===== config.mk =====
export PLATFORM = asap7
export DESIGN_NAME = exmem_stage
export DESIGN_NICKNAME = d
export VERILOG_FILES = /design/src/rtl/exmem_stage.sv
export SDC_FILE = /design/constraint.sdc
export NUM_CORES = 1
export LEC_CHECK = 0
export BUFFER_PORTS_ARGS = -buffer_cell BUFx2_ASAP7_75t_R
export CORE_ASPECT_RATIO = 1.25
export CORE_MARGIN = 1
export CORE_UTILIZATION = 50
export CORNER = WC
export CTS_BUF_LIST = BUFx8_ASAP7_75t_R
export DETAILED_ROUTE_END_ITERATION = 7
export GPL_ROUTABILITY_DRIVEN = 0
export PLACE_DENSITY = 0.92
export RECOVER_POWER = 100
export SYNTH_ARGS = -nofsm -noshare
export SYNTH_HDL_FRONTEND = slang
export SYNTH_SLANG_ARGS = --single-unit

===== constraint.sdc =====
# times in ps, capacitances in fF
create_clock -name clk -period 490 [get_ports clk]
set_input_delay 98 -clock clk [delete_from_list [all_inputs] [get_ports clk]]
set_output_delay 98 -clock clk [all_outputs]
set_load 1 [all_outputs]

===== src/rtl/exmem_stage.sv =====
// ---------------------------------------------------------------------------
// exmem_stage -- EX/MEM pipeline register
//
// Sits downstream of the ALU. Captures the ALU result, store data and
// write-back control. Holds the architectural NZVC flags register. Resolves
// B.cond / CBZ / CBNZ into a registered branch_taken. Feeds the memory stage.
//
// Per-edge priority: rst > flush > stall > load. A load with in_valid=0
// inserts a bubble exactly like a flush. A bubble clears every control
// output. It leaves the data registers and flags_q unchanged.
//
// Parameters
//   WORDSIZE   datapath width
//   REGBITS    register-address width
//   CNTBITS    branch statistics counter width (BRANCH_STATS_EN only)
//
// Ports
//   clk, rst                  clock (rising edge), synchronous active-high reset
//   in_valid, stall, flush    stage control
//   alu_res, alu_flags        ALU result and {N,Z,V,C}
//   setflags                  instruction writes NZVC
//   is_bcond, cond            B.cond and its ARM condition code
//   is_cbz, is_cbnz           compare-and-branch (Z of alu_flags decides)
//   target_in                 precomputed branch target
//   store_in, rd_in           store data, destination register
//   regwrite_in, memread_in, memwrite_in   write-back / memory control
//   out_*                     registered stage contents (controls gated by valid)
//   branch_taken, branch_target           registered branch resolution
//   flags_q                   architectural NZVC register
//   br_count, br_taken_count  branch statistics (BRANCH_STATS_EN only)
//
// Configuration macro: BRANCH_STATS_EN
// ---------------------------------------------------------------------------
module exmem_stage #(
  parameter int unsigned WORDSIZE = 64,
  parameter int unsigned REGBITS  = 5,
  parameter int unsigned CNTBITS  = 32
) (
  input  logic                clk,
  input  logic                rst,
  input  logic                in_valid,
  input  logic                stall,
  input  logic                flush,
  input  logic [WORDSIZE-1:0] alu_res,
  input  logic [3:0]          alu_flags,
  input  logic                setflags,
  input  logic                is_bcond,
  input  logic [3:0]          cond,
  input  logic                is_cbz,
  input  logic                is_cbnz,
  input  logic [WORDSIZE-1:0] target_in,
  input  logic [WORDSIZE-1:0] store_in,
  input  logic [REGBITS-1:0]  rd_in,
  input  logic                regwrite_in,
  input  logic                memread_in,
  input  logic                memwrite_in,
  output logic                out_valid,
  output logic [WORDSIZE-1:0] out_res,
  output logic [WORDSIZE-1:0] out_store,
  output logic [REGBITS-1:0]  out_rd,
  output logic                out_regwrite,
  output logic                out_memread,
  output logic                out_memwrite,
  output logic                branch_taken,
  output logic [WORDSIZE-1:0] branch_target,
  output logic [3:0]          flags_q
`ifdef BRANCH_STATS_EN
  ,
  output logic [CNTBITS-1:0]  br_count,
  output logic [CNTBITS-1:0]  br_taken_count
`endif
);

  // Elaboration-time parameter sanity
  if (WORDSIZE == 0 || REGBITS == 0 || CNTBITS == 0) begin : g_param_check
    $error("exmem_stage: WORDSIZE, REGBITS and CNTBITS must be nonzero");
  end

  // Flag bit positions inside {N,Z,V,C}
  localparam int unsigned FLAG_N = 3;
  localparam int unsigned FLAG_Z = 2;
  localparam int unsigned FLAG_V = 1;
  localparam int unsigned FLAG_C = 0;

  // What the stage does on the coming edge (reset handled in the register)
  typedef enum logic [1:0] {
    ACT_HOLD   = 2'd0,
    ACT_BUBBLE = 2'd1,
    ACT_LOAD   = 2'd2
  } action_e;

  // ARM condition codes, grouped in pairs: the odd member negates the even one
  typedef enum logic [2:0] {
    CP_EQ_NE = 3'd0,
    CP_HS_LO = 3'd1,
    CP_MI_PL = 3'd2,
    CP_VS_VC = 3'd3,
    CP_HI_LS = 3'd4,
    CP_GE_LT = 3'd5,
    CP_GT_LE = 3'd6,
    CP_AL_NV = 3'd7
  } cond_pair_e;

  // Evaluate condition code c against flags f
  function automatic logic cond_pass(input logic [3:0] c, input logic [3:0] f);
    logic n, z, v, cy, base;
    n  = f[FLAG_N];
    z  = f[FLAG_Z];
    v  = f[FLAG_V];
    cy = f[FLAG_C];
    case (cond_pair_e'(c[3:1]))
      CP_EQ_NE: base = z;
      CP_HS_LO: base = cy;
      CP_MI_PL: base = n;
      CP_VS_VC: base = v;
      CP_HI_LS: base = cy & ~z;
      CP_GE_LT: base = (n == v);
      CP_GT_LE: base = ~z & (n == v);
      default:  base = 1'b1;
    endcase
    // 0xE and 0xF are both "always": the pair is not inverted
    if (c[0] && (cond_pair_e'(c[3:1]) != CP_AL_NV)) begin
      return ~base;
    end
    return base;
  endfunction

  action_e               action_c;
  logic                  is_branch_c;
  logic                  taken_c;

  logic                  valid_d;
  logic [WORDSIZE-1:0]   res_d;
  logic [WORDSIZE-1:0]   store_d;
  logic [REGBITS-1:0]    rd_d;
  logic                  regwrite_d;
  logic                  memread_d;
  logic                  memwrite_d;
  logic                  taken_d;
  logic [WORDSIZE-1:0]   target_d;
  logic [3:0]            flags_d;

  // Stage action from flush/stall/in_valid
  always_comb begin
    action_c = ACT_LOAD;
    if (flush) begin
      action_c = ACT_BUBBLE;
    end else if (stall) begin
      action_c = ACT_HOLD;
    end else if (!in_valid) begin
      action_c = ACT_BUBBLE;
    end
  end

  // Branch resolution; B.cond reads the flags before this instruction updates them
  always_comb begin
    is_branch_c = is_bcond | is_cbz | is_cbnz;
    taken_c     = (is_cbz   &  alu_flags[FLAG_Z])
                | (is_cbnz  & ~alu_flags[FLAG_Z])
                | (is_bcond &  cond_pass(cond, flags_q));
  end

  // Next-state for the stage registers
  always_comb begin
    valid_d    = out_valid;
    res_d      = out_res;
    store_d    = out_store;
    rd_d       = out_rd;
    regwrite_d = out_regwrite;
    memread_d  = out_memread;
    memwrite_d = out_memwrite;
    taken_d    = branch_taken;
    target_d   = branch_target;
    flags_d    = flags_q;

    case (action_c)
      ACT_BUBBLE: begin
        valid_d    = 1'b0;
        regwrite_d = 1'b0;
        memread_d  = 1'b0;
        memwrite_d = 1'b0;
        taken_d    = 1'b0;
      end
      ACT_LOAD: begin
        valid_d    = 1'b1;
        res_d      = alu_res;
        store_d    = store_in;
        rd_d       = rd_in;
        regwrite_d = regwrite_in;
        memread_d  = memread_in;
        memwrite_d = memwrite_in;
        taken_d    = taken_c;
        target_d   = target_in;
        if (setflags) begin
          flags_d = alu_flags;
        end
      end
      default: begin
      end
    endcase
  end

  // Stage registers
  always_ff @(posedge clk) begin
    if (rst) begin
      out_valid     <= 1'b0;
      out_res       <= '0;
      out_store     <= '0;
      out_rd        <= '0;
      out_regwrite  <= 1'b0;
      out_memread   <= 1'b0;
      out_memwrite  <= 1'b0;
      branch_taken  <= 1'b0;
      branch_target <= '0;
      flags_q       <= '0;
    end else begin
      out_valid     <= valid_d;
      out_res       <= res_d;
      out_store     <= store_d;
      out_rd        <= rd_d;
      out_regwrite  <= regwrite_d;
      out_memread   <= memread_d;
      out_memwrite  <= memwrite_d;
      branch_taken  <= taken_d;
      branch_target <= target_d;
      flags_q       <= flags_d;
    end
  end

`ifdef BRANCH_STATS_EN
  logic [CNTBITS-1:0] br_count_d;
  logic [CNTBITS-1:0] br_taken_count_d;

  // Count loaded valid branches and the taken subset; wrap naturally
  always_comb begin
    br_count_d       = br_count;
    br_taken_count_d = br_taken_count;
    if (action_c == ACT_LOAD && is_branch_c) begin
      br_count_d = br_count + CNTBITS'(1);
      if (taken_c) begin
        br_taken_count_d = br_taken_count + CNTBITS'(1);
      end
    end
  end

  always_ff @(posedge clk) begin
    if (rst) begin
      br_count       <= '0;
      br_taken_count <= '0;
    end else begin
      br_count       <= br_count_d;
      br_taken_count <= br_taken_count_d;
    end
  end
`else
  logic unused_branch_c;
  assign unused_branch_c = is_branch_c;
`endif

endmodule


==> results by group, run 1 <==
Yosys
  • Syn nets: 1340
  • Xor and xnor area share after synthesis: 0%
  • Largest family of logic cells by synthesized area: buffers and inverters
  • Syn. warnings: 1
  • Synth unique cells: 21
  • Post-synth top cells: 215 x INVx1, 206 x DFFHQNx1, 206 x OA211x2
  • Synth Instances: ~1100
  • Avg Inst Size Synth: ~0.13 µm²
  • Register area share after synthesis: a little over two fifths
  • Ys async rst share: 0%
  • Top-count cell post-synth: INVx1
  • Synth top area cells: DFFHQNx1 42%, OA211x2 17%, OR2x2 12%
  • Area share of fa/ha/maj cells after synthesis: 0%
  • Post-synth top area share: 42.0%
  • Post-synthesis simple-gate area fraction: 13.1%
  • Post-synthesis instance area: about 140 µm²
  • FF+latch count, synth: 206
  • Synth area leader: DFFHQNx1
  • Compound-gate portion of the synthesized area: 17.9%
  • Post-synth top flop: DFFHQNx1

Route
  • M3 WL: 1290 µm
  • Vias: between 9000 and 10000
  • DR WL/cell: 2.01 µm
  • Final ANT Viol Nets: 0
  • Post-Route WL: between 2000 and 3000 µm
  • DR top layer: M5
  • WL M2: ~920 µm
  • # DRC: 0
  • DRT iter0 DRCs: ~240
  • Via density: 6.53
  • Pre-Repair DR Iteration Count: 4
  • M4 wire length: ~450 µm

Clock tree
  • Clk sinks: 206
  • Setup Fix Bufs, Post-CTS: 0
  • Clock Latency Late Sink: 115 ps
  • Num CTS Buffers: 24
  • Worst-path clk slew: about 22 ps
  • CTS resizes: 0
  • CTS tree: built
  • Cts-stage hold buffer count: 0
  • Root buf cell: BUFx8
  • H-tree levels: 1
  • Longest Clk Path Bufs: 3

Power and ir drop
  • Combinational power share: between 10 and 15%
  • Worst vdd ir: ~2.1 mV
  • Seq pwr share: 51.9%
  • Clk pwr share: between 30 and 40%
  • Net Sw Power: 185 µW
  • Pwr dens: between 5000 and 6000 nW/µm²
  • Leak pwr: ~2200 nW
  • Internal power: between 600 and 700 µW
  • Sw Share: between 20% and 30%

Setup path
  • Critical Path Fanout Max: between 40 and 50
  • Endpoint class of the critical path: flop
  • Worst EP arrival: between 400 and 500 ps
  • CP Launch Type: primary input
  • Crit path from: flush
  • FF-to-FF Start: flags_q[3]
  • Crit Path Category: primary input to flop
  • Worst EP required: around 580 ps

Floorplan
  • Core Region: 281 µm²
  • Die Area: roughly 360 µm²
  • Floorplan row count: 69
  • Io pins: between 400 and 500
  • Die X: around 17 µm
  • Die H: 20.9 µm
  • Effective utilization at floorplan: roughly half

Final layout
  • N_diodes: 0
  • Area Growth Syn to Fin: 9.13%
  • Filler cells: roughly 1200
  • # nets final: between 1500 and 2000
  • Layout cell share with drive strength beyond 1: around two thirds

Worst hold path
  • Min-delay src: rst
  • Hold Path Class: primary input to flop

STA
  • Slew Viols, Final: 0
  • RSZ-0062 raised after global routing: no
  • Period utilisation layout: 82.6%
  • Worst-margin pin slew: ~220 ps
  • Setup violations, final: 0
  • Slew margin rel.: 29.7%
  • Fmax: roughly 2500 MHz
  • Post-layout min period: 405 ps
  • Final Skew: between 0.3 and 0.4 ps
  • Setup Total Neg Slack: 0 ps
  • Final WS setup: 85.4 ps
  • Hold Vio Cnt, Final: 0

Flow run
  • MaxCap Viol Count: 0

Outcome
  • Status: complete, no violations

Placed design
  • PortBufs: around 420
  • DP Worst Slack: roughly 69 ps
  • Hpwl dp: 2290 µm

Global routing
  • Gr usage total: roughly 9.6%
  • Vias in the first global route: 9234
  • Pin count of the biggest net entering global routing: just over 50
  • Total gr overflow: 0
  • First-pass GRT wire length: ~4600 µm
-- metal layers --
| metal | track usage (%) | vias to the layer above |
|---|---|---|
| M2 | 18.5 | 4842 |
| M4 | 5.14 | 288 |
| M1 | - | 3753 |
| M3 | 18.3 | 803 |
| M6 | 0 | 0 |
| M7 | 0 | - |
| M5 | 5.62 | 0 |
-- stage by stage --
stage	power, mW	util, %	cell area [µm²]	cells	hold WS (ps)
final	0.818	55.6	156	1483	26.6
after global routing	0.842	55.6	156	1483	24.1
after CTS	0.823	55.8	157	1483	20.4
after detailed placement	0.554	53.9	151	1440	114
after global placement	0.552	53.9	151	1440	113
after floorplan	0.540	-	143	1123	111
-- critical path, cell delays in order --
cell	delay [ps]
BUFx2	28
INVx1	27
AND3x1	47
BUFx2	72
BUFx2	131
OA211x2	77
-- layout make-up --
type / count / area (µm²) / area share [%]
Sequential cell: 206 / 60.1 / 38.5
Multi-Input combinational cell: 434 / 44.3 / 28.4
Timing Repair Buffer: 447 / 32.9 / 21.1
Inverter: 215 / 9.45 / 6.05
Clock buffer: 26 / 4.55 / 2.91
Tap cell: 138 / 4.02 / 2.58
Clock inverter: 17 / 0.831 / 0.532
-- cells by family after synthesis --
group,after synthesis
flops,206
simple gates,214
buf+inv,483
compound gates,220
-- path summary, 6_finish.rpt --
path                  endpoint  slack [ps]  cells after the start
hold / removal    branch_taken          27                      3
setup reg to reg  branch_taken         140                      6
hold reg to reg    out_res[30]         114                      2
setup / recovery     out_rd[1]          85                      6
-- layout by cell type, fill, tap and decap left out, types with 3 or more instances in the layout --
cell type,count
AND2x2,3
AND3x1,3
AO21x1,4
AO32x1,3
BUFx2,441
BUFx6f,3
BUFx8,26
DFFHQNx1,206
INVx1,228
NAND2x1,6
OA211x2,206
OR2x2,196
OR3x1,3
-- flip-flops by register name, indices dropped and copies added (netlist names) --
name / count
branch_taken: 1
branch_target: 64
flags_q: 4
out_memread: 1
out_memwrite: 1
out_rd: 5
out_regwrite: 1
out_res: 64
out_store: 64
out_valid: 1
-- power groups by stage --
stage,clock network (mW),logic [mW],registers (mW)
finish,0.277,0.116,0.425
global route,0.294,0.122,0.425
CTS,0.281,0.117,0.425
detailed placement,0,0.117,0.437
global placement,0,0.115,0.437
floorplan,0,0.103,0.437
Note: power is estimated with default switching activity, not from simulation.
==> run 2: changes to the inputs <==
Clock period 490 ps to 390 ps, I/O delays scaled along.
==> results by group, run 2 (synthesis results as in run 1) <==
Route
  • Via density: 6.53 (about the same)
  • # DRC: 0 (unchanged)
  • Vias: 9744 (+0.60%)
  • Final ANT Viol Nets: 0 (unchanged)
  • DRT iter0 DRCs: 235 (-2.9%)
  • M4 wire length: 448 µm (-0.88%)
  • M3 WL: 1300 µm (+0.70%)
  • WL M2: 936 µm (+1.7%)
  • DR WL/cell: 2.03 µm (+1.1%)
  • Post-Route WL: 3030 µm (+1.8%)
  • Pre-Repair DR Iteration Count: 4 (unchanged)

Clock tree
  • Worst-path clk slew: 22 ps (about the same)
  • CTS tree: built
  • CTS resizes: 0 (unchanged)
  • Setup Fix Bufs, Post-CTS: 0 (unchanged)
  • Num CTS Buffers: 24 (unchanged)
  • Cts-stage hold buffer count: 0 (unchanged)
  • Clk sinks: 206 (unchanged)
  • Longest Clk Path Bufs: 3 (unchanged)
  • H-tree levels: 1 (unchanged)
  • Clock Latency Late Sink: 115 ps (about the same)
  • Root buf cell: BUFx8

Final layout
  • Register area: 60.1 µm² (unchanged)
  • Layout cell share with drive strength beyond 1: 66.5% (+0.70 points)
  • N_diodes: 0 (unchanged)
  • Filler cells: 1266 (+6.0%)
  • # nets final: 1557 (+0.78%)
  • Commonest non-fill, non-tap cell in the layout: BUFx2
  • Area Growth Syn to Fin: 10.3%
  • Non-filler cells, final: 1493 (+0.67%)
  • Finished Core Util: 56.3% (+0.61 points)
  • Largest registers: branch_target (64), out_res (64), out_store (64)
  • Most frequent cells in the layout: 446 x BUFx2, 222 x INVx1, 206 x OA211x2, 206 x DFFHQNx1, 196 x OR2x2
  • Design area: 158 µm² (+1.1%)
  • Area of the multi-input gates: 44.3 µm² (unchanged)

Power and ir drop
  • Worst vdd ir: 3.26 mV (+55%)
  • Internal power: 830 µW (+32%)
  • Combinational power share: 13.9% (-0.3 points)
  • Sw Share: 21.8% (-0.79 points)
  • Leak pwr: 2200 nW (+1.9%)
  • Seq pwr share: 50.1% (-1.8 points)
  • Overall power: 1.06 mW (+30%)
  • Net Sw Power: 232 µW (+26%)
  • Clk pwr share: 36.0% (+2.1 points)
  • Pwr dens: 6740 nW/µm² (+29%)

STA
  • Hold WS: 7.07 ps (-19.5 ps)
  • Period utilisation layout: 90.6%
  • Final Skew: 4.36 ps (+4.00 ps)
  • RSZ-0062 raised after global routing: no
  • Hold Vio Cnt, Final: 0 (unchanged)
  • Worst-margin pin slew: 159 ps (-65.8 ps)
  • Final WS setup: 36.6 ps (-48.8 ps)
  • Setup violations, final: 0 (unchanged)
  • Setup Total Neg Slack: 0 ps (unchanged)
  • Post-layout min period: approximately 350 ps
  • Fmax: 2830 MHz
  • Slew Viols, Final: 0 (unchanged)
  • Slew margin rel.: 50.3% (+21 points)

Outcome
  • Status: complete, no violations

Setup path
  • Crit Path Category: flop to output port
  • FF-to-FF Start: flags_q[1]
  • Crit path from: flags_q[1]
  • Worst EP required: 312 ps (-268 ps)
  • CP Launch Type: flop
  • Endpoint class of the critical path: output port
  • Worst EP arrival: 275 ps (-219 ps)
  • Critical Path Fanout Max: 3 (-93%)

Global routing
  • Gr usage total: 9.88% (+0.27 points)
  • First-pass GRT wire length: 4660 µm (+2.1%)
  • Vias in the first global route: 9471 (+2.6%)
  • Pin count of the biggest net entering global routing: 49 (-3.9%)
  • Total gr overflow: 0 (unchanged)

Placed design
  • Hpwl dp: 2350 µm (+2.9%)
  • DP Worst Slack: 5.57 ps (-63.0 ps)
  • PortBufs: 422 (unchanged)
  • DP Cell Count: 1452 (+0.83%)
  • Post-Place Cell Area: 153 µm² (+0.99%)

Floorplan
  • Core Region: 281 µm² (unchanged)
  • Die H: 20.9 µm (unchanged)
  • Die Area: 358 µm² (unchanged)
  • Io pins: 423 (unchanged)
  • Effective utilization at floorplan: 51.0% (unchanged)
  • Die X: 17.1 µm (unchanged)
  • Floorplan row count: 69 (unchanged)

Worst hold path
  • Hold Path Class: primary input to flop
  • Min-delay src: rst

Flow run
  • MaxCap Viol Count: 0 (unchanged)
-- run 2: cell types whose count changed in the layout (fill, tap and decap cells not counted) --
cell / delta
BUFx8: +6
INVx1: -6
BUFx2: +5
BUFx3: +5
BUFx6f: +2
INVx3: -1
INVx4: -1
-- run 2: power by group through the flow --
stage | clock [mW] | sequential, mW | combinational [mW]
finish | 0.383 | 0.533 | 0.148
floorplan | 0 | 0.548 | 0.129
global placement | 0 | 0.549 | 0.147
global route | 0.404 | 0.534 | 0.155
detailed placement | 0 | 0.549 | 0.149
CTS | 0.388 | 0.533 | 0.150
-- run 2: final cells by class --
type                            instances  share of cell area, %
Multi-Input combinational cell        434                   28.1
Tap cell                              138                   2.55
Timing Repair Buffer                  459                   21.5
Sequential cell                       206                   38.0
Inverter                              215                   5.98
Clock inverter                          9                  0.259
Clock buffer                           32                   3.55
-- run 2: worst max-delay path: stages, from the launching register on --
cell      delay, ps
DFFHQNx1         91
INVx1            33
BUFx2            37
-- run 2: metal layers --
| metal | track usage [%] | share of wire [%] | vias up |
|---|---|---|---|
| M4 | 5.10 | 15 | 310 |
| M7 | 0 | 0 | - |
| M3 | 18.5 | 43 | 826 |
| M5 | 6.45 | 11 | 0 |
| M2 | 18.9 | 31 | 4833 |
| M1 | - | - | 3775 |
| M6 | 0 | 0 | 0 |
-- run 2: path summary, 6_finish.rpt --
| path | slack (ps) | depth (start not counted) | to |
|---|---|---|---|
| max reg2reg | 41 | 6 | branch_taken |
| min | 7 | 3 | branch_taken |
| min reg2reg | 114 | 2 | out_rd[3] |
| max | 37 | 2 | flags_q[1] |
==> run 3: changes to the inputs <==
Clock period 390 ps to 440 ps, I/O delays scaled along.
==> results by group, run 3 (synthesis results as in run 1) <==
Final layout
  • Design area: 157 µm² (-0.53%)
  • # nets final: 1550 (-0.45%)
  • Layout cell share with drive strength beyond 1: 66.0% (-0.49 points)
  • Non-filler cells, final: 1488 (-0.33%)
  • Filler cells: 1244 (-1.7%)
  • Area Growth Syn to Fin: 9.75%
  • Commonest non-fill, non-tap cell in the layout: BUFx2
  • Largest registers: branch_target (64), out_res (64), out_store (64)
  • Most frequent cells in the layout: 441 x BUFx2, 227 x INVx1, 206 x OA211x2, 206 x DFFHQNx1, 196 x OR2x2
  • N_diodes: 0 (unchanged)

Route
  • Pre-Repair DR Iteration Count: 4 (unchanged)
  • Post-Route WL: 3050 µm (+0.49%)
  • Vias: 9741 (-0.031%)
  • DRT iter0 DRCs: 165 (-30%)
  • Final ANT Viol Nets: 0 (unchanged)
  • # DRC: 0 (unchanged)
  • Via density: 6.55 (+0.31%)
  • DR WL/cell: 2.05 µm (+0.83%)

Clock tree
  • Worst-path clk slew: 23 ps (about the same)
  • CTS resizes: 0 (unchanged)
  • Root buf cell: BUFx8
  • Longest Clk Path Bufs: 3 (unchanged)
  • Cts-stage hold buffer count: 0 (unchanged)
  • Setup Fix Bufs, Post-CTS: 0 (unchanged)
  • Clk sinks: 206 (unchanged)
  • CTS tree: built
  • H-tree levels: 1 (unchanged)
  • Num CTS Buffers: 24 (unchanged)
  • Clock Latency Late Sink: 114 ps (about the same)

Power and ir drop
  • Sw Share: 22.4% (+0.56 points)
  • Seq pwr share: 50.9% (+0.8 points)
  • Worst vdd ir: 2.44 mV (-25%)
  • Internal power: 719 µW (-13%)
  • Combinational power share: 14.0% (about the same)
  • Net Sw Power: 208 µW (-10%)
  • Leak pwr: 2180 nW (-0.99%)
  • Clk pwr share: 35.1% (-0.9 points)
  • Pwr dens: 5920 nW/µm² (-12%)

STA
  • Hold Vio Cnt, Final: 0 (unchanged)
  • Slew Viols, Final: 0 (unchanged)
  • Worst-margin pin slew: 176 ps (+16.5 ps)
  • Final WS setup: 74.7 ps (+38.0 ps)
  • RSZ-0062 raised after global routing: no
  • Slew margin rel.: 45.1% (-5.1 points)
  • Post-layout min period: roughly 370 ps
  • Setup Total Neg Slack: 0 ps (unchanged)
  • Final Skew: 4.09 ps (-0.268 ps)
  • Period utilisation layout: between 80% and 90%
  • Fmax: 2740 MHz
  • Setup violations, final: 0 (unchanged)

Placed design
  • Hpwl dp: 2370 µm (+0.61%)
  • Post-Place Cell Area: 152 µm² (-0.43%)
  • PortBufs: 422 (unchanged)
  • DP Cell Count: 1445 (-0.48%)
  • DP Worst Slack: 42.8 ps (+37.2 ps)

Setup path
  • Crit Path Category: flop to output port
  • Top Family by Delay on Critical Path: flip-flops
  • Worst Path Buf+Inv: 2 (unchanged)
  • Crit path from: flags_q[1]
  • Worst path depth: 2 (unchanged)
  • CP max stage delay: 91 ps (about the same)
  • Critical Path Fanout Max: 3 (unchanged)
  • Endpoint class of the critical path: output port
  • FF-to-FF Start: flags_q[2]
  • Crit-path slowest cell: DFFHQNx1
  • Worst EP arrival: 277 ps (+2 ps)
  • Reg2reg path depth: 6 (unchanged)
  • CP Launch Type: flop
  • CP cell instances: INVx1 > BUFx2
  • Worst EP required: 352 ps (+40 ps)

Global routing
  • Pin count of the biggest net entering global routing: 45 (-8.2%)
  • Gr usage total: 9.85% (-0.027 points)
  • Vias in the first global route: 9340 (-1.4%)
  • Total gr overflow: 0 (unchanged)
  • First-pass GRT wire length: 4650 µm (-0.11%)

Worst hold path
  • Min-delay src: rst
  • Hold Path Class: primary input to flop
  • Hold Path Stages: 3 (unchanged)

Floorplan
  • Core Region: 281 µm² (unchanged)
  • Io pins: 423 (unchanged)
  • Die Area: 358 µm² (unchanged)
  • Die X: 17.1 µm (unchanged)
  • Floorplan row count: 69 (unchanged)
  • Effective utilization at floorplan: 51.0% (unchanged)
  • Die H: 20.9 µm (unchanged)

Flow run
  • MaxCap Viol Count: 0 (unchanged)

Outcome
  • Status: complete, no violations
==> run 3: final timing paths <==
check                      endpoint  slack [ps]
setup / recovery         flags_q[1]          75
setup reg to reg       branch_taken          89
hold reg to reg   branch_target[53]         114
hold / removal         branch_taken          16
==> run 3: power by group through the flow <==
stage	Clock, mW	Sequential [mW]	Combinational (mW)
6_report	0.326	0.473	0.130
3_3_place_gp	0	0.487	0.130
2_1_floorplan	0	0.486	0.115
4_1_cts	0.329	0.473	0.132
5_1_grt	0.343	0.473	0.137
3_5_place_dp	0	0.487	0.131
==> run 3: area by class of cell <==
| cell class | instances | area, µm² | share of cell area [%] |
|---|---|---|---|
| Tap cell | 138 | 4.02 | 2.56 |
| Inverter | 215 | 9.45 | 6.02 |
| Timing Repair Buffer | 452 | 33.5 | 21.3 |
| Multi-Input combinational cell | 434 | 44.3 | 28.2 |
| Clock buffer | 29 | 5.07 | 3.23 |
| Sequential cell | 206 | 60.1 | 38.2 |
| Clock inverter | 14 | 0.642 | 0.408 |
==> run 3: worst reg2reg max path: stages (launching register included) <==
cell and delay, ps:
DFFHQNx1 74, INVx1 33, OA211x2 56, OR3x1 53, OA211x2 59, AOI211x1 23, OA21x2 35
==> run 3: metrics by stage <==
step                      hold slack [ps]  power (mW)  util, %
after floorplan                       101       0.601        -
after global placement                113       0.616     54.2
after detailed placement              113       0.618     54.2
after CTS                            12.6       0.934     56.2
after global routing                 9.81       0.954     56.0
final                                16.3       0.929     56.0
==> run 3: metal layers <==
layer  vias up  track usage (%)  routed length (µm)
M7           -                0                   0
M3         821             18.5                1310
M4         296             5.18                 446
M6           2                0                   0
M2        4857             18.8                 947
M5           2             6.31                 339
M1        3763                -                   -
